**config.mk**
```make
export PLATFORM = asap7
export DESIGN_NAME = seq_slice_comparator
export DESIGN_NICKNAME = d
export VERILOG_FILES = /design/src/rtl/seq_slice_comparator.sv
export SDC_FILE = /design/constraint.sdc
export NUM_CORES = 1
export LEC_CHECK = 0
export ABC_CLOCK_PERIOD_IN_PS = 430
export BUFFER_PORTS_ARGS = -buffer_cell BUFx4_ASAP7_75t_R
export CELL_PAD_IN_SITES_DETAIL_PLACEMENT = 1
export CELL_PAD_IN_SITES_GLOBAL_PLACEMENT = 2
export CORE_MARGIN = 0.5
export CORE_UTILIZATION = 38
export CORNER = TC
export CTS_CLUSTER_SIZE = 20
export DETAILED_ROUTE_END_ITERATION = 8
export PLACE_DENSITY = 0.87
export SYNTH_ARGS = -nofsm -noshare
export SYNTH_HDL_FRONTEND = slang
export SYNTH_SLANG_ARGS = --single-unit
```
**constraint.sdc**
```tcl
# times in ps, capacitances in fF
create_clock -name clk -period 430 [get_ports clk]
set_input_delay 86 -clock clk [delete_from_list [all_inputs] [get_ports clk]]
set_output_delay 86 -clock clk [all_outputs]
set_load 2 [all_outputs]
```
**src/rtl/seq_slice_comparator.sv**
```systemverilog
// Sequential MSB-first magnitude comparator, one SLICE-bit slice per clock.
// Signed or unsigned operands, start/busy/done handshake, optional early exit.
module seq_slice_comparator #(
    parameter int WIDTH      = 16,
    parameter int SLICE      = 4,
    parameter int EARLY_EXIT = 1,
    localparam int NSLICE    = WIDTH / SLICE,
    localparam int CW        = $clog2(NSLICE + 1)
) (
    input  logic             clk,
    input  logic             rst,
    input  logic             en,
    input  logic             start,
    input  logic             signed_mode,
    input  logic [WIDTH-1:0] a,
    input  logic [WIDTH-1:0] b,
    output logic             busy,
    output logic             done,
    output logic             equal,
    output logic             greater,
    output logic             less,
    output logic [CW-1:0]    cycles
);

    localparam int IW = (NSLICE > 1) ? $clog2(NSLICE) : 1;
    localparam logic [IW-1:0] TOP_IDX = IW'(NSLICE - 1);

    localparam logic [0:0] IDLE = 1'b0;
    localparam logic [0:0] CMP  = 1'b1;

    if ((WIDTH % SLICE) != 0 || NSLICE < 1) begin : g_bad_params
        $error("seq_slice_comparator: WIDTH must be a non-zero multiple of SLICE");
    end

    logic [0:0]       state_q, state_d;
    logic [WIDTH-1:0] a_q, a_d, b_q, b_d;
    logic             sgn_q, sgn_d;
    logic [IW-1:0]    idx_q, idx_d;
    logic             busy_q, busy_d;
    logic             done_q, done_d;
    logic             eq_q, eq_d, gt_q, gt_d, lt_q, lt_d;
    logic [CW-1:0]    cyc_q, cyc_d;
    logic             rec_q, rec_d, rec_gt_q, rec_gt_d;

    logic [SLICE-1:0] sa, sb;
    logic             diff, sgt;

    always_comb begin
        sa = '0;
        sb = '0;
        for (int i = 0; i < NSLICE; i++) begin
            if (idx_q == IW'(i)) begin
                sa = a_q[i*SLICE +: SLICE];
                sb = b_q[i*SLICE +: SLICE];
            end
        end
        // Flipping the sign bit maps two's complement onto unsigned order.
        if (sgn_q && idx_q == TOP_IDX) begin
            sa[SLICE-1] = ~sa[SLICE-1];
            sb[SLICE-1] = ~sb[SLICE-1];
        end
        diff = (sa != sb);
        sgt  = (sa > sb);
    end

    always_comb begin
        state_d  = state_q;
        a_d      = a_q;
        b_d      = b_q;
        sgn_d    = sgn_q;
        idx_d    = idx_q;
        busy_d   = busy_q;
        done_d   = 1'b0;
        eq_d     = eq_q;
        gt_d     = gt_q;
        lt_d     = lt_q;
        cyc_d    = cyc_q;
        rec_d    = rec_q;
        rec_gt_d = rec_gt_q;
        if (!en) begin
            state_d = IDLE;
            busy_d  = 1'b0;
            eq_d    = 1'b0;
            gt_d    = 1'b0;
            lt_d    = 1'b0;
            rec_d   = 1'b0;
        end else if (state_q == IDLE) begin
            if (start) begin
                state_d = CMP;
                a_d     = a;
                b_d     = b;
                sgn_d   = signed_mode;
                idx_d   = TOP_IDX;
                busy_d  = 1'b1;
                eq_d    = 1'b0;
                gt_d    = 1'b0;
                lt_d    = 1'b0;
                cyc_d   = '0;
                rec_d   = 1'b0;
            end
        end else begin
            cyc_d = cyc_q + CW'(1);
            if (diff && EARLY_EXIT != 0) begin
                gt_d    = sgt;
                lt_d    = ~sgt;
                done_d  = 1'b1;
                busy_d  = 1'b0;
                state_d = IDLE;
            end else if (idx_q == '0) begin
                if (rec_q) begin
                    gt_d = rec_gt_q;
                    lt_d = ~rec_gt_q;
                end else if (diff) begin
                    gt_d = sgt;
                    lt_d = ~sgt;
                end else begin
                    eq_d = 1'b1;
                end
                done_d  = 1'b1;
                busy_d  = 1'b0;
                state_d = IDLE;
            end else begin
                if (diff && !rec_q) begin
                    rec_d    = 1'b1;
                    rec_gt_d = sgt;
                end
                idx_d = idx_q - IW'(1);
            end
        end
    end

    always_ff @(posedge clk or posedge rst) begin
        if (rst) begin
            state_q  <= IDLE;
            a_q      <= '0;
            b_q      <= '0;
            sgn_q    <= 1'b0;
            idx_q    <= '0;
            busy_q   <= 1'b0;
            done_q   <= 1'b0;
            eq_q     <= 1'b0;
            gt_q     <= 1'b0;
            lt_q     <= 1'b0;
            cyc_q    <= '0;
            rec_q    <= 1'b0;
            rec_gt_q <= 1'b0;
        end else begin
            state_q  <= state_d;
            a_q      <= a_d;
            b_q      <= b_d;
            sgn_q    <= sgn_d;
            idx_q    <= idx_d;
            busy_q   <= busy_d;
            done_q   <= done_d;
            eq_q     <= eq_d;
            gt_q     <= gt_d;
            lt_q     <= lt_d;
            cyc_q    <= cyc_d;
            rec_q    <= rec_d;
            rec_gt_q <= rec_gt_d;
        end
    end

    assign busy    = busy_q;
    assign done    = done_q;
    assign equal   = eq_q;
    assign greater = gt_q;
    assign less    = lt_q;
    assign cycles  = cyc_q;

endmodule

```
==> results of run 1 <==
[metrics by stage]
step / cell area [µm²] / power, W
after global placement: 42.6 / 0.000256
after floorplan: 37.2 / 0.000235
after CTS: 43.2 / 0.000314
final: 43.2 / 0.000311
after global routing: 43.2 / 0.000323
after detailed placement: 42.6 / 0.000257
[final timing paths]
check,startpoint,endpoint,cells after the start
max,idx_q[1]$_DFFE_PP0P_,busy$_DFFE_PP0P_,8
min,b[10],b_q[10]$_DFFE_PP0P_,2
max reg2reg,idx_q[1]$_DFFE_PP0P_,busy$_DFFE_PP0P_,8
min reg2reg,greater$_DFFE_PP0P_,greater$_DFFE_PP0P_,1
max in group asynchronous,rst,a_q[9]$_DFFE_PP0P_,2
min in group asynchronous,rst,b_q[3]$_DFFE_PP0P_,2
[layout by cell type (no fill, tap or decap), types with 5 or more instances in the layout]
| cell | instances |
|---|---|
| AO21x1 | 8 |
| BUFx2 | 5 |
| BUFx4 | 44 |
| DFFASRHQNx1 | 45 |
| INVx1 | 26 |
| NAND2x1 | 44 |
| OA211x2 | 13 |
| OA21x2 | 38 |
| OAI21x1 | 5 |
| OR3x1 | 8 |
| TIEHIx1 | 45 |
[state kept, by name, indices dropped and copies added (netlist names)]
| signal | count |
|---|---|
| a_q | 16 |
| b_q | 16 |
| busy | 1 |
| cycles | 3 |
| done | 1 |
| equal | 1 |
| greater | 1 |
| idx_q | 2 |
| less | 1 |
| rec_q | 1 |
| sgn_q | 1 |
| state_q | 1 |
[synth_stat cells (2+ instances only)]
| cell type | n |
|---|---|
| AO21x1 | 8 |
| AOI21x1 | 4 |
| AND3x1 | 4 |
| BUFx12f | 2 |
| BUFx2 | 9 |
| NOR2x1 | 4 |
| INVx1 | 27 |
| NAND2x1 | 44 |
| XNOR2x1 | 3 |
| OA211x2 | 13 |
| OR3x1 | 8 |
| INVx2 | 2 |
| OR2x2 | 3 |
| OAI21x1 | 5 |
| OA21x2 | 38 |
| AND2x2 | 4 |
| AO22x2 | 2 |
| DFFASRHQNx1 | 45 |
| AO211x2 | 3 |
| MAJx2 | 2 |
[power by group]
group          internal (W)  switching (W)
clock network     0.0000217      0.0000372
registers          0.000131      0.0000169
logic             0.0000589      0.0000458
total              0.000212      0.0000998
[critical path, cell delays in order, from the launching register on]
cell,delay (ps)
DFFASRHQNx1,63
BUFx3,43
INVx2,40
OAI21x1,16
AO21x2,31
XNOR2x1,24
OR5x1,75
OR3x1,40
AOI21x1,12
[layout make-up]
| type | count | area (µm²) |
|---|---|---|
| Sequential cell | 45 | 17.1 |
| Inverter | 29 | 1.31 |
| Fill cell | 605 | 47.1 |
| Tie cell | 45 | 1.97 |
| Timing Repair Buffer | 48 | 4.84 |
| Multi-Input combinational cell | 150 | 15.4 |
| Clock buffer | 6 | 0.569 |
| Tap cell | 70 | 2.04 |
[logic make-up after synthesis]
group	after synthesis	share of synthesized area, %
flops	45	48.4
fa+ha+maj	2	0.745
compound gates	76	24.3
buf+inv	42	7.70
xor+xnor	3	1.49
other cells	1	0.124
simple gates	69	17.3
[per-layer routing]
layer | GRT usage, % | wire, µm | vias to the layer above
M7 | 0 | 0 | -
M6 | 0 | 0 | 0
M5 | 1.54 | 15 | 0
M4 | 1.96 | 28 | 30
M3 | 15.0 | 311 | 83
M2 | 16.1 | 253 | 1279
M1 | - | - | 905
==> metrics, run 1 <==
outcome finished clean; Cells after Synth 238; P&R area growth vs syn 22.6%; CTS max path bufs 2; largest net degree at the start of global routing 46; gr ovfl total 0; Synth Flop Type DFFASRHQNx1; Final Non-Filler Cells 393; peak supply drop between 1500 and 2000 µV; RSZ-0062 raised after global routing no; worst hold path class input pin to register; final hold vios 0; Max Fclk around 2.7 GHz; Cell variety after synth 28; Synth area leader DFFASRHQNx1; Final Worst Setup Slack approximately 64 ps; hold buffers post-CTS 0; HPWL reported at the end of detailed placement 458 µm; post-layout min period about 370 ps; Crit Path Max Fanout 29; Worst setup SP type register; asr flop ratio synth between 90% and 100%; Yosys reg bits 45; # IOs 45; initial DRC count 37; # DRC 0; critical path class register to register; diode count 0; Worst slew margin between 30% and 40%; vias in the first global route ~2300; Worst Skew 5.99 ps; Yosys Warn Count 1; CTS resizes 0; WL/cell roughly 1.5 µm; Initial Utilization 39.0%; Syn Area/Cell 0.148 µm²; PortBufs 44; WL final 608 µm; setup_tns 0 ps; Crit path required time 470 ps; Place WS around 66 ps; CP Capture Type register; Die Ht ~11 µm; WHS 52.2 ps; period utilisation layout 85.2%; die area approximately 110 µm²; first-pass GRT wire length around 1000 µm; 1st-pass router iterations 3; Slew Viols, Final 0; chip width about 11 µm; post-synthesis sequential area ratio 48.4%; Post-CTS Setup Inserts 0; fin util a little under half; layout cell share with drive strength beyond 1 a little under two fifths; final setup vio count 0; Post-Syn Area ~35 µm²; placed cells between 300 and 400; routed via count around 2300; CTS tree built; DR vias/cell 5.84; Final Wtd Congestion 0.529; Global Route Usage Sum just over 7%; clk sink count 45; largest cells by area after synthesis DFFASRHQNx1, OA21x2, NAND2x1, OA211x2, INVx1; Clock Latency Late Sink between 50 and 60 ps; core box area around 90 µm²; clock buffer count from CTS 5; max-cap violations 0; clock root cell BUFx2; reg2reg setup slack ~64 ps; Clk pin slew, worst setup/hold paths approximately 40 ps; Leakage 29.8 nW; share of the synthesized area in the top cell type 48.4%; power density cells roughly 7200 nW/µm²; post-layout net count roughly 360; H-tree depth 2; worst-margin pin slew approximately 190 ps; row cnt 35; CP Data Arrival Time just over 400 ps; post-route ant nets 0
No activity file was read; power rests on OpenSTA's default activity.
==> run 2, diff against run 1 <==
--- a/config.mk
+++ b/config.mk
@@ -9,6 +9,7 @@
 export BUFFER_PORTS_ARGS = -buffer_cell BUFx4_ASAP7_75t_R
 export CELL_PAD_IN_SITES_DETAIL_PLACEMENT = 1
 export CELL_PAD_IN_SITES_GLOBAL_PLACEMENT = 2
+export CORE_ASPECT_RATIO = 1.2
 export CORE_MARGIN = 0.5
 export CORE_UTILIZATION = 38
 export CORNER = TC
==> metrics, run 2 (synthesis gave the netlist of run 1 again) <==
max-cap violations 0; power density cells a little over 7000 nW/µm²; clk sink count 45; gr ovfl total 0; CP startpoint idx_q[1]$_DFFE_PP0P_; Worst path slowest cell DFFASRHQNx1; Clock Latency Late Sink approximately 55 ps; Leakage just under 30 nW; layout cell share with drive strength beyond 1 roughly two fifths; Power, Total ~0.00031 W; Worst setup SP type register; RSZ-0062 raised after global routing no; Seq pwr share a little under half; CTS tree built; row cnt 38; 1st-pass router iterations 4; worst r2r src idx_q[1]$_DFFE_PP0P_; CP max stage delay between 70 and 80 ps; WL/cell approximately 1.6 µm; Clk pin slew, worst setup/hold paths 39 ps; PortBufs between 40 and 50; CP Data Arrival Time 422 ps; Initial Utilization between 30 and 40%; fin util about 48%; post-layout min period ~380 ps; # IOs between 40 and 50; vias in the first global route about 2300; largest net degree at the start of global routing between 40 and 50; critical path class register to register; Worst Skew 5.92 ps; worst hold path class input pin to register; routed via count roughly 2300; Final Wtd Congestion around 0.54; Global Route Usage Sum 7.12%; die area around 110 µm²; Worst slew margin between 30% and 40%; WL final between 600 and 700 µm; worst-margin pin slew slightly below 200 ps; Place WS ~50 ps; outcome finished clean; setup_tns 0 ps; core box area between 80 and 90 µm²; CTS max path bufs 2; Switching Share around a third; clock buffer count from CTS 5; CP Capture Type register; final setup vio count 0; initial DRC count 18; most frequent cells in the layout DFFASRHQNx1, TIEHIx1, NAND2x1, BUFx4, OA21x2; clock root cell BUFx2; post-layout net count 361; Cell Int Power between 0.0002 and 0.00025 W; P&R area growth vs syn 23.3%; Crit path required time ~470 ps; Post-CTS Setup Inserts 0; CP cell instances BUFx3 -> NAND2x1 -> OA211x2 -> AO21x2 -> XNOR2x1 -> OR5x1 -> OR3x1 -> AOI21x1; first-pass GRT wire length 1030 µm; # DRC 0; Max Fclk between 2 and 3 GHz; H-tree depth 2; diode count 0; final hold vios 0; chip width between 9 and 10 µm; DR vias/cell roughly 5.7; CTS resizes 0; sw power between 0.0001 and 0.00015 W; period utilisation layout about nine tenths; Final Worst Setup Slack between 40 and 50 ps; Comb pwr share 33.7%; Clk pwr share 18.9%; worst hold start b[10]; Crit Path Max Fanout 25; Die Ht around 12 µm; peak supply drop 1750 µV; post-route ant nets 0; Slew Viols, Final 0; HPWL reported at the end of detailed placement about 470 µm; hold buffers post-CTS 0
==> run 2: cell count changes in the layout (fill, tap and decap cells not counted) <==
cell / previous run / this run
BUFx2: 5 / 6
BUFx10: 1 / 0
BUFx8: 0 / 1
==> run 2: worst max-delay path, delay by kind of cell (launching register included) <==
| kind | cells | cell delay [ps] |
|---|---|---|
| xor+xnor | 1 | 23 |
| flops | 1 | 77 |
| simple gates | 3 | 130 |
| buf+inv | 1 | 50 |
| compound gates | 3 | 81 |
==> run 2: final timing paths <==
path	end	slack, ps	depth (start not counted)
max in group asynchronous	a_q[3]$_DFFE_PP0P_	309	2
worst max register to register	busy$_DFFE_PP0P_	46	8
min in group asynchronous	b_q[9]$_DFFE_PP0P_	77	2
worst min register to register	greater$_DFFE_PP0P_	55	1
worst min-delay path	b_q[10]$_DFFE_PP0P_	52	2
worst max-delay path	busy$_DFFE_PP0P_	46	8
==> run 2: power by group through the flow <==
stage	clock [W]	combinational (W)	sequential, W
floorplan	0	0.0000859	0.000149
global placement	0	0.000104	0.000152
detailed placement	0	0.000105	0.000152
CTS	0.0000600	0.000106	0.000148
global route	0.0000648	0.000110	0.000149
finish	0.0000590	0.000105	0.000148
==> run 2: through the flow <==
| stage | hold slack, ps | instance area (µm²) | std cells |
|---|---|---|---|
| floorplan | 54.9 | 37.2 | 282 |
| global placement | 56.9 | 42.8 | 393 |
| detailed placement | 58.9 | 42.8 | 393 |
| CTS | 50.0 | 43.4 | 400 |
| global route | 45.2 | 43.4 | 400 |
| finish | 51.6 | 43.4 | 400 |
==> run 2: area by class of cell <==
cell class,count,area (µm²)
tie,45,1.97
fill,608,46.3
inverter,29,1.31
sequential,45,17.1
clock buffer,7,0.612
tap,76,2.22
timing repair buffer,48,4.84
multi-input combinational,150,15.4
==> run 2: per-layer routing <==
layer / global-route usage [%] / wire (µm) / vias to the layer above
M1: - / - / 906
M5: 2.24 / 18 / 0
M3: 15.2 / 339 / 83
M4: 2.34 / 32 / 24
M7: 0 / 0 / -
M6: 0 / 0 / 0
M2: 15.0 / 232 / 1278
